**src/rtl/i2c_sensor_pkg.sv**
```systemverilog
// Shared definitions for the I2C sensor register file.
//   state_t      : transaction-level FSM states
//   REG_*        : register map (reg 0 is the read-only live temperature)
//   byte_sel     : picks byte idx of a register word, byte 0 = MSB
package i2c_sensor_pkg;

    typedef enum logic [2:0] {
        ST_IDLE,
        ST_ADDR,
        ST_POINTER,
        ST_WDATA,
        ST_RDATA,
        ST_IGNORE
    } state_t;

    localparam int REG_TEMP   = 0;
    localparam int REG_CONFIG = 1;
    localparam int REG_TLOW   = 2;
    localparam int REG_THIGH  = 3;

    // Widest register word byte_sel accepts (NBYTES up to 8).
    localparam int MAX_REG_BITS = 64;

    // Byte 0 is the most significant byte of an nbytes-wide word.
    function automatic logic [7:0] byte_sel(input logic [MAX_REG_BITS-1:0] word,
                                            input int nbytes,
                                            input int idx);
        byte_sel = word[(nbytes-1-idx)*8 +: 8];
    endfunction

endpackage

```
**src/rtl/i2c_address_matcher.sv**
```systemverilog
// Combinational slave-address matcher.
//   addr      : address requested by the master
//   addr_list : own addresses, entry i at [i*ADDRESSLENGTH +: ADDRESSLENGTH]
//   match     : any entry equals addr
//   index     : lowest matching entry (0 when no match)
module i2c_address_matcher #(
    parameter int ADDRESSLENGTH = 7,
    parameter int ADDRESSNUM    = 2,
    localparam int AIW = (ADDRESSNUM > 1) ? $clog2(ADDRESSNUM) : 1
) (
    input  logic [ADDRESSLENGTH-1:0]            addr,
    input  logic [ADDRESSLENGTH*ADDRESSNUM-1:0] addr_list,
    output logic                                match,
    output logic [AIW-1:0]                      index
);

    // Scan from the top so the lowest matching entry is the last one written.
    always_comb begin
        match = 1'b0;
        index = '0;
        for (int i = ADDRESSNUM-1; i >= 0; i--) begin
            if (addr_list[i*ADDRESSLENGTH +: ADDRESSLENGTH] == addr) begin
                match = 1'b1;
                index = AIW'(i);
            end
        end
    end

endmodule

```
**src/rtl/i2c_sensor_register_file.sv**
```systemverilog
// I2C slave register file for a temperature sensor. Sits behind the I2C
// bit/byte engine: a pointer byte selects one of NREGS registers, data bytes
// (MSB first) are staged and committed atomically, reads come from a
// snapshot so one register is never torn across bytes.
//   Clk, Reset        : clock, synchronous active-high reset
//   StartCond/StopCond: bus condition pulses
//   AddrValid, DirectionBuffer, RorW, AddressList -> AddressFound, AddressIndex
//   ByteStrobe, InputBuffer -> ByteAck, ByteNack (one cycle later)
//   OutputBuffer      : next byte for the master to read
//   SensorData        : live temperature (register 0)
//   Pointer           : current register pointer
//   RegFileOut        : registers flattened, slot 0 reads 0
//
// state      | meaning
// -----------+-------------------------------------------------
// ST_IDLE    | bus free or after STOP
// ST_ADDR    | START seen, waiting for address byte
// ST_POINTER | addressed for write, next byte is the pointer
// ST_WDATA   | writing data bytes into staged buffer
// ST_RDATA   | master reading bytes from the snapshot
// ST_IGNORE  | address did not match, ignore bytes until START/STOP
module i2c_sensor_register_file #(
    parameter int ADDRESSLENGTH = 7,
    parameter int ADDRESSNUM    = 2,
    parameter int NREGS         = 4,
    parameter int NBYTES        = 2,
    parameter int PTRWIDTH      = 2,
    parameter int AUTOINC       = 0,
    parameter logic [8*NBYTES-1:0] REGRESET = '0,
    localparam int AIW = (ADDRESSNUM > 1) ? $clog2(ADDRESSNUM) : 1
) (
    input  logic                                Clk,
    input  logic                                Reset,
    input  logic                                StartCond,
    input  logic                                StopCond,
    input  logic                                AddrValid,
    input  logic [ADDRESSLENGTH-1:0]            DirectionBuffer,
    input  logic                                RorW,
    input  logic [ADDRESSLENGTH*ADDRESSNUM-1:0] AddressList,
    output logic                                AddressFound,
    output logic [AIW-1:0]                      AddressIndex,
    input  logic                                ByteStrobe,
    input  logic [7:0]                          InputBuffer,
    output logic [7:0]                          OutputBuffer,
    output logic                                ByteAck,
    output logic                                ByteNack,
    input  logic [8*NBYTES-1:0]                 SensorData,
    output logic [PTRWIDTH-1:0]                 Pointer,
    output logic [8*NBYTES*NREGS-1:0]           RegFileOut
);

    import i2c_sensor_pkg::*;

    localparam int RW = 8*NBYTES;
    localparam int CW = (NBYTES > 1) ? $clog2(NBYTES) : 1;
    localparam logic [CW-1:0]       LAST_BYTE = CW'(NBYTES-1);
    localparam logic [PTRWIDTH-1:0] LAST_REG  = PTRWIDTH'(NREGS-1);
    localparam logic [PTRWIDTH-1:0] PTR_TEMP  = PTRWIDTH'(REG_TEMP);

    state_t              state, state_next;
    logic [PTRWIDTH-1:0] pointer, ptr_inc, ptr_after;
    logic [CW-1:0]       byte_cnt;
    logic [RW-1:0]       regs [NREGS];
    logic [7:0]          staged [NBYTES];
    logic [RW-1:0]       shadow, cur_val, next_val, commit_val;
    logic                match;
    logic [AIW-1:0]      match_idx;
    logic                ptr_ok;

    i2c_address_matcher #(
        .ADDRESSLENGTH (ADDRESSLENGTH),
        .ADDRESSNUM    (ADDRESSNUM)
    ) u_matcher (
        .addr      (DirectionBuffer),
        .addr_list (AddressList),
        .match     (match),
        .index     (match_idx)
    );

    assign ptr_inc   = (pointer == LAST_REG) ? '0 : pointer + PTRWIDTH'(1);
    assign ptr_after = (AUTOINC != 0) ? ptr_inc : pointer;
    assign ptr_ok    = int'(InputBuffer) < NREGS;
    assign Pointer   = pointer;

    // cur_val feeds the snapshot at address time; next_val feeds the
    // re-snapshot at the end of a register, after any auto-increment.
    always_comb begin
        cur_val  = SensorData;
        next_val = SensorData;
        for (int k = 1; k < NREGS; k++) begin
            if (pointer == PTRWIDTH'(k))   cur_val  = regs[k];
            if (ptr_after == PTRWIDTH'(k)) next_val = regs[k];
        end
    end

    // Last byte arrives on the commit edge, so it bypasses the staging buffer.
    always_comb begin
        commit_val = '0;
        for (int b = 0; b < NBYTES-1; b++) begin
            commit_val[(NBYTES-1-b)*8 +: 8] = staged[b];
        end
        commit_val[7:0] = InputBuffer;
    end

    always_comb begin
        RegFileOut = '0;
        for (int k = 0; k < NREGS; k++) begin
            RegFileOut[k*RW +: RW] = regs[k];
        end
    end

    always_ff @(posedge Clk) begin
        if (Reset) state <= ST_IDLE;
        else       state <= state_next;
    end

    always_comb begin
        state_next = state;
        if (StartCond) begin
            state_next = ST_ADDR;
        end else if (StopCond) begin
            state_next = ST_IDLE;
        end else if (AddrValid) begin
            if (state == ST_ADDR) begin
                if (!match)    state_next = ST_IGNORE;
                else if (RorW) state_next = ST_POINTER;
                else           state_next = ST_RDATA;
            end
        end else if (ByteStrobe && state == ST_POINTER) begin
            state_next = ST_WDATA;
        end
    end

    always_ff @(posedge Clk) begin
        if (Reset) begin
            pointer      <= '0;
            byte_cnt     <= '0;
            AddressFound <= 1'b0;
            AddressIndex <= '0;
            OutputBuffer <= '0;
            ByteAck      <= 1'b0;
            ByteNack     <= 1'b0;
            shadow       <= '0;
            for (int k = 0; k < NREGS; k++)  regs[k]   <= (k == REG_TEMP) ? '0 : REGRESET;
            for (int b = 0; b < NBYTES; b++) staged[b] <= '0;
        end else begin
            ByteAck  <= 1'b0;
            ByteNack <= 1'b0;
            if (StartCond) begin
                byte_cnt     <= '0;
                AddressFound <= 1'b0;
                for (int b = 0; b < NBYTES; b++) staged[b] <= '0;
            end else if (StopCond) begin
                byte_cnt <= '0;
                for (int b = 0; b < NBYTES; b++) staged[b] <= '0;
            end else if (AddrValid) begin
                if (state == ST_ADDR) begin
                    AddressFound <= match;
                    if (match) begin
                        AddressIndex <= match_idx;
                        if (!RorW) begin
                            shadow       <= cur_val;
                            OutputBuffer <= byte_sel(MAX_REG_BITS'(cur_val), NBYTES, 0);
                            byte_cnt     <= '0;
                        end
                    end
                end
            end else if (ByteStrobe) begin
                case (state)
                    ST_POINTER: begin
                        byte_cnt <= '0;
                        if (ptr_ok) begin
                            pointer <= InputBuffer[PTRWIDTH-1:0];
                            ByteAck <= 1'b1;
                        end else begin
                            ByteNack <= 1'b1;
                        end
                    end
                    ST_WDATA: begin
                        // Register 0 is read-only: bytes are refused but the
                        // byte count and auto-increment still track the bus.
                        if (pointer == PTR_TEMP) begin
                            ByteNack <= 1'b1;
                        end else begin
                            ByteAck          <= 1'b1;
                            staged[byte_cnt] <= InputBuffer;
                        end
                        if (byte_cnt == LAST_BYTE) begin
                            byte_cnt <= '0;
                            pointer  <= ptr_after;
                            for (int k = 1; k < NREGS; k++) begin
                                if (pointer == PTRWIDTH'(k)) regs[k] <= commit_val;
                            end
                        end else begin
                            byte_cnt <= byte_cnt + CW'(1);
                        end
                    end
                    ST_RDATA: begin
                        ByteAck <= 1'b1;
                        if (byte_cnt == LAST_BYTE) begin
                            byte_cnt     <= '0;
                            pointer      <= ptr_after;
                            shadow       <= next_val;
                            OutputBuffer <= byte_sel(MAX_REG_BITS'(next_val), NBYTES, 0);
                        end else begin
                            byte_cnt     <= byte_cnt + CW'(1);
                            OutputBuffer <= byte_sel(MAX_REG_BITS'(shadow), NBYTES,
                                                     int'(byte_cnt) + 1);
                        end
                    end
                    default: ;
                endcase
            end
        end
    end

endmodule

```
**config.mk**
```make
export PLATFORM = ihp-sg13g2
export DESIGN_NAME = i2c_sensor_register_file
export DESIGN_NICKNAME = d
export VERILOG_FILES = /design/src/rtl/i2c_sensor_pkg.sv /design/src/rtl/i2c_address_matcher.sv /design/src/rtl/i2c_sensor_register_file.sv
export SDC_FILE = /design/constraint.sdc
export NUM_CORES = 1
export LEC_CHECK = 0
export ABC_CLOCK_PERIOD_IN_PS = 3600
export BUFFER_PORTS_ARGS = -buffer_cell sg13g2_buf_2
export CAP_MARGIN = 20
export CORE_MARGIN = 22
export CORE_UTILIZATION = 51
export CTS_BUF_LIST = sg13g2_buf_4 sg13g2_buf_8 sg13g2_buf_16
export CTS_CLUSTER_DIAMETER = 100
export DETAILED_ROUTE_END_ITERATION = 7
export GPL_ROUTABILITY_DRIVEN = 0
export PLACE_DENSITY = 0.77
export SYNTH_ARGS = -nofsm -noshare
export SYNTH_HDL_FRONTEND = slang
export SYNTH_SLANG_ARGS = --single-unit
```
**constraint.sdc**
```tcl
create_clock -name Clk -period 3.6 [get_ports Clk]
set_input_delay 1.08 -clock Clk [delete_from_list [all_inputs] [get_ports Clk]]
set_output_delay 1.08 -clock Clk [all_outputs]
set_load 0.02 [all_outputs]
```
# Yosys cells after proc, flatten, opt, wreduce, memory -nomap -nowiden
# Memories as Yosys holds them, arrays and structs flattened.
# Cells that the tools add are included.
dict set report word_totals {
  regBits 34
  ramBits 80
  output_inout_bits 78
  wordCells 155
  memories 2
}
dict set report classes {
  add_sub_neg 3
  magnitude_cmp 1
  eq_ne 13
  shift 1
  mux 93
  bitwise 11
  reduce_logical 21
}
# memory words word_bits rd rd_ports_with_merged_regs write_ports line
set mem_list {}
lappend mem_list {regs 4 16 4 0 4 i2c_sensor_register_file.sv:63} ;# logic [RW-1:0] regs [NREGS];
lappend mem_list {staged 2 8 1 0 2 i2c_sensor_register_file.sv:64} ;# logic [7:0] staged [NBYTES];
# cell count
set ops {}
lappend ops {{$mux W16} 13}
lappend ops {{$mux W8} 12}
lappend ops {{$shiftx A64 B6 Y8} 1}
lappend ops {{$mux W1} 60}
lappend ops {{$mux W3} 5}
lappend ops {{$eq A7 B7 Y1} 2}
lappend ops {{$reduce_and A5 Y1} 2}
lappend ops {{$lt A8 B3 Y1 const B} 1}
lappend ops {{$reduce_and A8 Y1} 1}
lappend ops {{$reduce_bool A2 Y1} 4}
lappend ops {{$reduce_or A8 Y1} 1}
lappend ops {{$or A1 B1 Y1} 7}
lappend ops {{$reduce_and A7 Y1} 1}
lappend ops {{$eq A3 B2 Y1 const B} 2}
lappend ops {{$reduce_and A6 Y1} 1}
lappend ops {{$reduce_or A5 Y1} 1}
lappend ops {{$eq A2 B2 Y1 const B} 2}
lappend ops {{$ne A2 B1 Y1 const B} 2}
lappend ops {{$ne A4 B3 Y1 const B} 1}
lappend ops {{$not A1 Y1} 4}
lappend ops {{$pmux W1 S2} 2}
lappend ops {{$reduce_and A2 Y1} 2}
lappend ops {{$reduce_bool A4 Y1} 1}
lappend ops {{$reduce_or A2 Y1} 2}
lappend ops {{13 further kinds} 13}

# Depth between registers and ports, before layout
# Gate-level depths: netlist (run 1).
dict set report logic_depth {
  ltp_word 11
  depth_mapped 9
}

# Modules after synthesis
# Synthesis (run 1) repeated with hierarchy kept, for this count alone.
dict set report hier_totals {
  hier_cells 430
  hier_area_um2 8422.4
}
# module n_inst cells_each area_per_inst_um2 seq_area_each_um2
set modules_own_cells {}
lappend modules_own_cells {i2c_sensor_register_file 1 410 8148.4 4017.1}
lappend modules_own_cells {i2c_address_matcher 1 20 274.0 0.0}

# Least setup slack after synthesis (run 1)
# Ideal clock, no wire load.
dict set report synth_timing {
  kind {input to register}
  from {input port Reset}
  to {memory regs[3][10] in the netlist's numbering}
  arrival_time_ns 2.044
  path_slack_ns 1.429
  path_stages 8
  path_cell_list {buf_8 -> nor3_2 -> buf_8 -> nand4_1 -> nor3_2 -> buf_8 -> nand2_2 -> o21ai_1}
}
# element line
set synth_lines {}
lappend synth_lines {{from (decl)} i2c_sensor_register_file.sv:33} ;# input logic Reset,
lappend synth_lines {{to (decl)} i2c_sensor_register_file.sv:63}

==> impl_metrics.json, run 1 <==
{
  "status": "complete, but fails checks",
  "violations": "max-fanout violations",
  "r2r-start": "Pointer[1]$_SDFFE_PP0P_",
  "area_growth_pct": 24.4,
  "worstSetupEndpointType": "register",
  "intPower_mw": 1.97,
  "die_h_um": 175,
  "pwr-share-seq": 0.528,
  "yosysSeqAreaShare": 0.457,
  "critPathLaunch": "Reset",
  "clock_skew_ns": 0.00435,
  "drt.antenna.violating_nets": 0,
  "p_per_area_nw_per_um2": 214,
  "min_from": "regs[1][10]$_SDFFCE_PN0P_",
  "nWellTaps": 0,
  "grt.total_usage": 0.0834,
  "ys_ff_latch": 82,
  "core_area_um2": 16800,
  "num_vias": 3991,
  "vias_per_cell": 5.50,
  "nets": 766,
  "worst-path-buf-inv": 3,
  "ir_worst_vdd_v": 0.00360,
  "required_ns": 3.92,
  "syn_area_per_cell_um2": 17.3,
  "antenna_found_initial": 0,
  "die_x_um": 175,
  "floorplan.die_area_um2": 30700,
  "cts_root_buffer": "buf_4",
  "p_sw_frac": 0.155,
  "cpLargestDelayFamily": "simple AND/OR/NAND/NOR gates",
  "cts.reportedPaths.clkPinSlew_ns": 0.04,
  "start_util": 0.522,
  "clkLatencyLatePin_ns": 0.45,
  "clockBufferDepth": 2,
  "worst_slew_pin_slew_ns": 0.570,
  "fin_crit_ns": 2.26,
  "power_switching_mw": 0.363,
  "most-common-layout-cells": "buf_2, dfrbpq_1, tiehi, o21ai_1, nand2b_1",
  "grt_first_pass_wirelength_um": 28700,
  "crit_slowest_cell": "nor3_2",
  "route.detailed.drc": 0,
  "synth.distinct_cells": 32,
  "portBuffers": 113,
  "cts_buffers": 17,
  "setup_ws_ns": 1.34,
  "setup_viol": 0,
  "fin_tns_setup_ns": 0,
  "netlist_instances": 509,
  "hp-class": "reg -> reg",
  "yosys.area.top_type": "dfrbpq_1",
  "fmax_mhz": 442,
  "grt.overflow.total": 0,
  "h-tree-depth": 4,
  "n_fill_cell": 862,
  "leakage_nw": 433,
  "ys_top_cells_by_area": "dfrbpq_1, mux4_1, o21ai_1, nand2b_1, nand2_2",
  "cts_setup_buffers": 0,
  "pin_count": 130,
  "netlist_area_um2": 8780,
  "ctsHoldBuffers": 0,
  "synth_top_area_frac": 0.457,
  "power_mw": 2.33,
  "drv_fanout": 1,
  "cp_cell_sequence": "buf_2 -> nor3_2 -> nand4_1 -> nor3_2 -> buf_1 -> buf_1 -> nand2_2 -> o21ai_1",
  "cts_resized": 0,
  "combPwrFrac": 0.047,
  "fin_crit_sh": 0.629,
  "dp_slack_ns": 0.892,
  "cts_tree": "built",
  "drtIter0Drc": 163,
  "rsz0062_at_grt": "no",
  "slowest_delay_ns": 0.32,
  "synth_ff_type": "dfrbpq_1",
  "ys_warn_count": 1,
  "drt-pass1-iter-count": 4,
  "cts_sinks": 82,
  "grt_pass1_vias": 4073,
  "startpoint_type": "input port",
  "layout_commonest_cell": "buf_2",
  "maxCapViolCount": 0,
  "crit_type": "in -> reg",
  "max_slew_margin": 0.773,
  "wl_um": 19100,
  "wire_per_inst_um": 26.3,
  "hold_viol": 0,
  "dp_hpwl_um": 15500,
  "drive_gt1_frac": 0.248,
  "diodes": 0,
  "rows": 34,
  "cp.arrival_ns": 2.58,
  "grt_max_degree": 17,
  "power_frac_clock": 0.425,
  "crit_path_max_fanout": 8,
  "drv_slew": 0
}
[layout make-up]
class	count	area (um^2)	area share
clock inverters	14	76.2	0.00698
repair buffers	148	1290	0.118
inverters	19	103	0.00947
clock buffers	17	740	0.0678
flip-flops and latches	82	4020	0.368
multi-input cells	348	3990	0.365
tie cells	98	711	0.0651
[stage by stage]
stage                      util  std cells  hold WS [ns]  instance area (um^2)
final                     0.649        726         0.313                 10900
after CTS                 0.649        726         0.316                 10900
after global routing      0.649        726         0.326                 10900
after detailed placement  0.600        695         0.305                 10100
after global placement    0.600        695         0.298                 10100
after floorplan               -        605         0.282                  9480
[worst register-to-register path, delay by kind of cell, from the launching register on]
family | cells | stage delay [ns]
AO/OA/AOI/OAI | 1 | 0.04
buffers and inverters | 4 | 1.13
flip-flops | 1 | 0.27
AND/OR/NAND/NOR | 2 | 0.38
[registers in the layout, summed over array words and instances (netlist names)]
register      cells
AddressFound      1
AddressIndex      1
ByteAck           1
ByteNack          1
OutputBuffer      8
Pointer           2
byte_cnt          1
regs             48
shadow            8
staged            8
state             3
[power groups by stage]
stage          Sequential [mW]  Clock [mW]  Combinational (mW)
2_1_floorplan             1.25           0              0.0763
3_3_place_gp              1.25           0               0.104
6_report                  1.23       0.991               0.110
5_1_grt                   1.23        1.04               0.120
4_1_cts                   1.23        1.01               0.106
3_5_place_dp              1.25           0               0.106
[routing by layer]
metal / wire (um) / GRT usage / vias up
Metal5: 0 / 0 / -
Metal2: 10500 / 0.215 / 1802
Metal1: - / - / 2113
Metal3: 8280 / 0.129 / 76
Metal4: 393 / 0 / 0
[worst paths after layout]
check | cells after the start | end | slack, ns
max | 8 | regs[3][6]$_SDFFCE_PN0P_ | 1.34
min | 2 | regs[1][10]$_SDFFCE_PN0P_ | 0.31
max reg2reg | 7 | regs[3][6]$_SDFFCE_PN0P_ | 1.65
min reg2reg | 2 | regs[1][10]$_SDFFCE_PN0P_ | 0.31
[kinds of logic (layout without fill, tap and decap cells)]
group,Yosys count,in the layout,share of synthesized area
buf+inv,77,198,0.0872
flops,82,82,0.457
other cells,2,98,0.00165
xor+xnor,14,14,0.0231
simple gates,224,224,0.252
mux,26,26,0.0901
compound gates,84,84,0.0888
[cells in the mapped netlist (4+ instances only)]
cell type,n
nand3_1,13
nor3_2,4
nand3b_1,11
xor2_1,14
or4_1,8
nand2b_1,60
and2_1,5
o21ai_1,64
buf_1,35
a21oi_1,15
nor4_1,6
buf_8,13
nand2_2,42
inv_1,19
mux2_1,10
dfrbpq_1,82
nor2b_1,26
buf_2,8
nand2_1,18
mux4_1,16
nor3_1,6
nor2_1,10
nand4_1,11
Note: power is estimated with default switching activity, not from simulation.
==> run 2: changes to the inputs <==
--- a/config.mk
+++ b/config.mk
@@ -5,16 +5,16 @@
 export SDC_FILE = /design/constraint.sdc
 export NUM_CORES = 1
 export LEC_CHECK = 0
-export ABC_CLOCK_PERIOD_IN_PS = 3600
+export ABC_CLOCK_PERIOD_IN_PS = 2000
 export BUFFER_PORTS_ARGS = -buffer_cell sg13g2_buf_2
 export CAP_MARGIN = 20
 export CORE_MARGIN = 22
-export CORE_UTILIZATION = 51
+export CORE_UTILIZATION = 50
 export CTS_BUF_LIST = sg13g2_buf_4 sg13g2_buf_8 sg13g2_buf_16
 export CTS_CLUSTER_DIAMETER = 100
 export DETAILED_ROUTE_END_ITERATION = 7
 export GPL_ROUTABILITY_DRIVEN = 0
-export PLACE_DENSITY = 0.77
+export PLACE_DENSITY = 0.79
 export SYNTH_ARGS = -nofsm -noshare
 export SYNTH_HDL_FRONTEND = slang
 export SYNTH_SLANG_ARGS = --single-unit
==> constraint.sdc (replaced) <==
create_clock -name Clk -period 2 [get_ports Clk]
set_input_delay 0.6 -clock Clk [delete_from_list [all_inputs] [get_ports Clk]]
set_output_delay 0.6 -clock Clk [all_outputs]
set_load 0.02 [all_outputs]
==> run 2 against run 1 <==
Net effect:
- the flow still finishes with violations (max-fanout violations)
- flip-flop and latch count unchanged
- register-to-register slack worse by 1.2 ns
- setup slack lost 0.95 ns
- routed wire length up 1.0%
- combinational power increased by 81%
- sequential power rose by 80%
- die area up 1.5%
- cell area increased by 0.76%
- global-route usage down 0.064 points
- via count rose by 2.1%
- first-iteration DRC count down 1.8%
- critical endpoint is now Pointer[1]
==> impl_metrics.json, run 2 (synthesized netlist as in run 1, its figures left out) <==
{
  "num_vias": 4074,
  "setup_viol": 0,
  "grt.total_usage": 0.0827,
  "cp.arrival_ns": 1.01,
  "h-tree-depth": 4,
  "rrSetupSlack_ns": 0.45,
  "diodes": 0,
  "pwr-share-seq": 0.527,
  "power_frac_clock": 0.426,
  "ctsHoldBuffers": 0,
  "cts.reportedPaths.clkPinSlew_ns": 0.04,
  "cts_buffers": 17,
  "intPower_mw": 3.55,
  "violations": "max-fanout violations",
  "route.detailed.drc": 0,
  "drt-pass1-iter-count": 4,
  "n_fill_cell": 868,
  "maxCapViolCount": 0,
  "max_slew_margin": 0.851,
  "core_area_um2": 17000,
  "pin_count": 130,
  "worstSetupEndpointType": "primary output",
  "grt_first_pass_wirelength_um": 29100,
  "hold_depth": 2,
  "die_x_um": 177,
  "hp-class": "reg -> reg",
  "clock_skew_ns": 0.00269,
  "grt.overflow.total": 0,
  "cts_root_buffer": "buf_4",
  "p_per_area_nw_per_um2": 383,
  "cts_sinks": 82,
  "power_switching_mw": 0.664,
  "cp_cell_sequence": "buf_2",
  "worst-path-buf-inv": 1,
  "crit_slowest_cell": "dfrbpq_1",
  "startpoint_type": "register",
  "hold_viol": 0,
  "rr_worst_depth": 6,
  "fin_crit_ns": 1.61,
  "cts_setup_buffers": 0,
  "status": "complete, but fails checks",
  "nWellTaps": 0,
  "utilization": 0.649,
  "layout_commonest_cell": "buf_2",
  "slowest_delay_ns": 0.37,
  "regArea_um2": 4020,
  "drt.antenna.violating_nets": 0,
  "rsz0062_at_grt": "no",
  "rows": 34,
  "cts_tree": "built",
  "area_growth_pct": 25.3,
  "place_area_um2": 10200,
  "fin_crit_sh": 0.805,
  "cpLargestDelayFamily": "flip-flops",
  "die_h_um": 177,
  "drv_fanout": 1,
  "worst_slew_pin_slew_ns": 0.373,
  "clkLatencyLatePin_ns": 0.46,
  "ir_worst_vdd_v": 0.00481,
  "cp_num_cells": 1,
  "whs_ns": 0.314,
  "combPwrFrac": 0.047,
  "final_area_um2": 11000,
  "wire_per_inst_um": 26.3,
  "drv_slew": 0,
  "start_util": 0.518,
  "cts_resized": 0,
  "p_sw_frac": 0.158,
  "drtIter0Drc": 160,
  "largest_reg_flops": 48,
  "grt_pass1_vias": 4167,
  "floorplan.die_area_um2": 31200,
  "wl_um": 19300,
  "portBuffers": 113,
  "multi_input_area_um2": 3990,
  "fin_tns_setup_ns": 0,
  "antenna_found_initial": 0,
  "leakage_nw": 436,
  "nets": 774,
  "required_ns": 1.40,
  "grt_max_degree": 17,
  "fmax_mhz": 621,
  "regMostFlops": "regs",
  "crit_type": "reg -> out",
  "crit_path_max_fanout": 8,
  "vias_per_cell": 5.55,
  "dp_hpwl_um": 15800,
  "drive_gt1_frac": 0.253,
  "most-common-layout-cells": "buf_2, dfrbpq_1, tiehi, o21ai_1, nand2b_1",
  "clockBufferDepth": 2
}
-- run 2: changes by cell type in the layout (fill, tap and decap cells not counted), sizes merged --
cell  previous run  this run
buf            165       173
-- run 2: routing by layer --
metal / track usage / vias to the layer above / share of wire / wire length, um
Metal5: 0 / - / 0.00057 / 11
Metal1: - / 2137 / - / -
Metal3: 0.128 / 113 / 0.43 / 8400
Metal4: 0 / 2 / 0.027 / 529
Metal2: 0.213 / 1822 / 0.54 / 10400
-- run 2: final timing paths --
kind | start | endpoint
max | Pointer[1]$_SDFFE_PP0P_ | Pointer[1]
min | regs[2][1]$_SDFFCE_PN0P_ | regs[2][1]$_SDFFCE_PN0P_
max reg2reg | state[1]$_SDFFE_PP0P_ | regs[3][4]$_SDFFCE_PN0P_
min reg2reg | regs[2][1]$_SDFFCE_PN0P_ | regs[2][1]$_SDFFCE_PN0P_
-- run 2: area by class of cell --
type,instances,area share
tie,98,0.0646
sequential,82,0.365
timing repair buffer,156,0.125
multi-input combinational,348,0.362
inverter,19,0.00940
clock buffer,17,0.0673
clock inverter,14,0.00692
-- run 2: tightest hold or removal path, cell delays in order (launching register included) --
cell and delay, ns:
dfrbpq_1 0.19, nand2b_1 0.05, o21ai_1 0.05
-- run 2: metrics by stage --
step                worst slack (ns)  power (mW)  cells
finish                         0.390        4.21    734
global route                   0.328        4.31    734
CTS                            0.369        4.23    734
detailed placement            0.0780        2.44    703
global placement               0.115        2.43    703
floorplan                      0.309        2.38    605
-- run 2: power groups by stage --
| stage | Sequential [mW] | Combinational, mW | Clock (mW) |
|---|---|---|---|
| final | 2.22 | 0.199 | 1.79 |
| after global routing | 2.22 | 0.216 | 1.88 |
| after CTS | 2.22 | 0.193 | 1.82 |
| after detailed placement | 2.24 | 0.192 | 0 |
| after global placement | 2.24 | 0.189 | 0 |
| after floorplan | 2.24 | 0.137 | 0 |
==> run 3: changes to the inputs <==
--- a/config.mk
+++ b/config.mk
@@ -5,11 +5,12 @@
 export SDC_FILE = /design/constraint.sdc
 export NUM_CORES = 1
 export LEC_CHECK = 0
-export ABC_CLOCK_PERIOD_IN_PS = 2000
+export ABC_AREA = 1
+export ABC_CLOCK_PERIOD_IN_PS = 1300
 export BUFFER_PORTS_ARGS = -buffer_cell sg13g2_buf_2
 export CAP_MARGIN = 20
 export CORE_MARGIN = 22
-export CORE_UTILIZATION = 50
+export CORE_UTILIZATION = 49
 export CTS_BUF_LIST = sg13g2_buf_4 sg13g2_buf_8 sg13g2_buf_16
 export CTS_CLUSTER_DIAMETER = 100
 export DETAILED_ROUTE_END_ITERATION = 7
==> constraint.sdc (replaced) <==
create_clock -name Clk -period 1.3 [get_ports Clk]
set_input_delay 0.39 -clock Clk [delete_from_list [all_inputs] [get_ports Clk]]
set_output_delay 0.39 -clock Clk [all_outputs]
set_load 0.02 [all_outputs]
==> run 3 against run 2 <==
Net effect:
- synthesized cell count grew 7.1%
- sequential power up 55%
- combinational power rose by 74%
- clock power is 55% higher
- utilization rose by 4.1 points
- setup slack got worse by 0.38 ns
- cell count increased by 11%
- the flow still finishes with violations (max-fanout violations)
- largest cell class unchanged
==> impl_metrics.json, run 3 <==
{
  "grt_first_pass_wirelength_um": 29800,
  "grt_max_degree": 17,
  "netlist_instances": 545,
  "regMostFlops": "regs",
  "area_growth_pct": 36.3,
  "syn_area_per_cell_um2": 14.9,
  "wl_metal3_um": 8610,
  "synth_ff_type": "dfrbpq_1",
  "drive_gt1_frac": 0.270,
  "hp-class": "in -> reg",
  "drt.antenna.violating_nets": 0,
  "p_sw_frac": 0.163,
  "largest_reg_flops": 48,
  "use_metal2": 0.231,
  "p_per_area_nw_per_um2": 591,
  "fmax_mhz": 777,
  "floorplan.die_area_um2": 29800,
  "final_cells": 814,
  "drtIter0Drc": 214,
  "busiest_layer": "Metal2",
  "cts.reportedPaths.clkPinSlew_ns": 0.04,
  "portBuffers": 113,
  "intPower_mw": 5.47,
  "ir_worst_vdd_v": 0.0201,
  "crit_type": "reg -> reg",
  "grt.total_usage": 0.0912,
  "power_frac_clock": 0.423,
  "crit_slowest_cell": "dfrbpq_2",
  "worst_slew_pin_slew_ns": 0.330,
  "ys_top_cells_by_count": "nand2_1, dfrbpq_1, o21ai_1, inv_1, a21oi_1",
  "drt-pass1-iter-count": 4,
  "synth.distinct_cells": 33,
  "die_h_um": 173,
  "layout_commonest_cell": "buf_2",
  "ys_ff_latch": 82,
  "nets": 854,
  "min_from": "RorW",
  "max_slew_margin": 0.869,
  "leakage_nw": 387,
  "cp.arrival_ns": 1.63,
  "drv_slew": 0,
  "num_vias": 4223,
  "netlist_area_um2": 8120,
  "rr_worst_depth": 9,
  "dp.cells": 778,
  "h-tree-depth": 4,
  "start_util": 0.506,
  "cts_tree": "built",
  "die_x_um": 173,
  "fin_crit_sh": 0.990,
  "status": "complete, but fails checks",
  "setup_viol": 0,
  "slowest_delay_ns": 0.19,
  "r2r_end": "OutputBuffer[7]$_SDFFE_PP0P_",
  "fin_crit_ns": 1.29,
  "yosys.area.top_type": "dfrbpq_1",
  "hold_viol": 0,
  "vias_per_cell": 5.19,
  "grt_use_metal3": 0.141,
  "diodes": 0,
  "maxCapViolCount": 0,
  "grt_pass1_vias": 4410,
  "synth_top_area_frac": 0.495,
  "grt.overflow.total": 0,
  "clkLatencyLatePin_ns": 0.46,
  "clock_skew_ns": 0.00581,
  "cts_buffers": 17,
  "worstSetupEndpointType": "register",
  "critPathLaunch": "Pointer[1]$_SDFFE_PP0P_",
  "rrSetupSlack_ns": 0.01,
  "violations": "max-fanout violations",
  "rsz0062_at_grt": "yes",
  "rows": 33,
  "clockBufferDepth": 2,
  "cp-endpoint": "OutputBuffer[7]$_SDFFE_PP0P_",
  "dp_hpwl_um": 16100,
  "ys_top_cells_by_area": "dfrbpq_1, o21ai_1, nand2_1, a21oi_1, inv_1",
  "wl_um": 19900,
  "cts_root_buffer": "buf_4",
  "ys_warn_count": 1,
  "wire_per_inst_um": 24.4,
  "cts_sinks": 82,
  "pin_count": 130,
  "yosysMostFrequentCell": "nand2_1",
  "place_area_um2": 10100,
  "nWellTaps": 0,
  "metal4_usage": 0.00296,
  "r2r-start": "Pointer[1]$_SDFFE_PP0P_",
  "dr_wl_metal4_um": 735,
  "crit_path_max_fanout": 7,
  "cp_cell_sequence": "nand2b_1 -> buf_8 -> buf_1 -> and2_1 -> o21ai_1 -> nand3_1 -> a22oi_1 -> nor2b_1 -> nor3_1",
  "route.detailed.drc": 0,
  "combPwrFrac": 0.053,
  "yosysSeqAreaShare": 0.495,
  "startpoint_type": "register",
  "most-common-layout-cells": "buf_2, nand2_1, tiehi, dfrbpq_1, o21ai_1",
  "pwr-share-seq": 0.524,
  "antenna_found_initial": 0,
  "wl_metal2_um": 10500,
  "power_switching_mw": 1.07,
  "final_area_um2": 11100,
  "core_area_um2": 16000,
  "required_ns": 1.64,
  "drv_fanout": 1
}
[run 3: repair_timing]
action                     in CTS  in global routing
pin swaps                       3                 18
setup endpoints to repair       2                 42
resized for setup               3                 18
hold buffers                    0                  0
setup buffers                   3                  3
[run 3: area by class of cell]
type / instances / area [um^2]
inverters: 54 / 319
clock inverters: 14 / 76.2
clock buffers: 17 / 740
repair buffers: 182 / 1780
flip-flops and latches: 82 / 4020
fillers: 776 / 4980
tie cells: 98 / 711
multi-input cells: 367 / 3420
[run 3: cells by family after synthesis]
group,after synthesis,share of synthesized area
flip-flops,82,0.495
XOR/XNOR,14,0.0250
buffers and inverters,94,0.0883
other,2,0.00179
AND/OR/NAND/NOR,228,0.243
AO/OA/AOI/OAI,125,0.147
[run 3: per-stage QoR]
| step | total power [mW] | util | hold WS [ns] | TNS, ns | worst slack, ns |
|---|---|---|---|---|---|
| 3_5_place_dp | 3.79 | 0.629 | 0.289 | -5.50 | -0.175 |
| 3_3_place_gp | 3.78 | 0.629 | 0.279 | -3.02 | -0.133 |
| 2_1_floorplan | 3.67 | - | 0.267 | -0.181 | -0.0226 |
| 6_report | 6.54 | 0.690 | 0.193 | 0 | 0.0125 |
| 5_1_grt | 6.72 | 0.690 | 0.175 | -0.224 | -0.0425 |
| 4_1_cts | 6.57 | 0.682 | 0.165 | 0 | 0.00524 |
[run 3: power groups by stage]
stage | Clock [mW] | Combinational (mW) | Sequential (mW)
after floorplan | 0 | 0.206 | 3.47
after global placement | 0 | 0.319 | 3.46
after detailed placement | 0 | 0.329 | 3.46
after CTS | 2.81 | 0.331 | 3.42
after global routing | 2.91 | 0.382 | 3.42
final | 2.77 | 0.346 | 3.43
[run 3: how the worst min path moves through the flow]
stage,endpoint,cells after the start
2_1_floorplan,staged[0][0]$_SDFFCE_PN0P_,2
3_3_place_gp,staged[0][7]$_SDFFCE_PN0P_,2
3_5_place_dp,staged[0][6]$_SDFFCE_PN0P_,2
4_1_cts,state[2]$_SDFFE_PP0P_,3
5_1_grt,state[2]$_SDFFE_PP0P_,3
6_report,state[2]$_SDFFE_PP0P_,3
[run 3: routing by layer]
layer   up-vias  part of all wire
Metal4        0             0.037
Metal1     2255                 -
Metal3      105              0.43
Metal5        -                 0
Metal2     1863              0.53
[run 3: worst max-delay path, delay by kind of cell, from the launching register on]
kind,cells,cell delay (ns)
buf+inv,2,0.21
simple gates,5,0.54
flops,1,0.19
compound gates,2,0.23
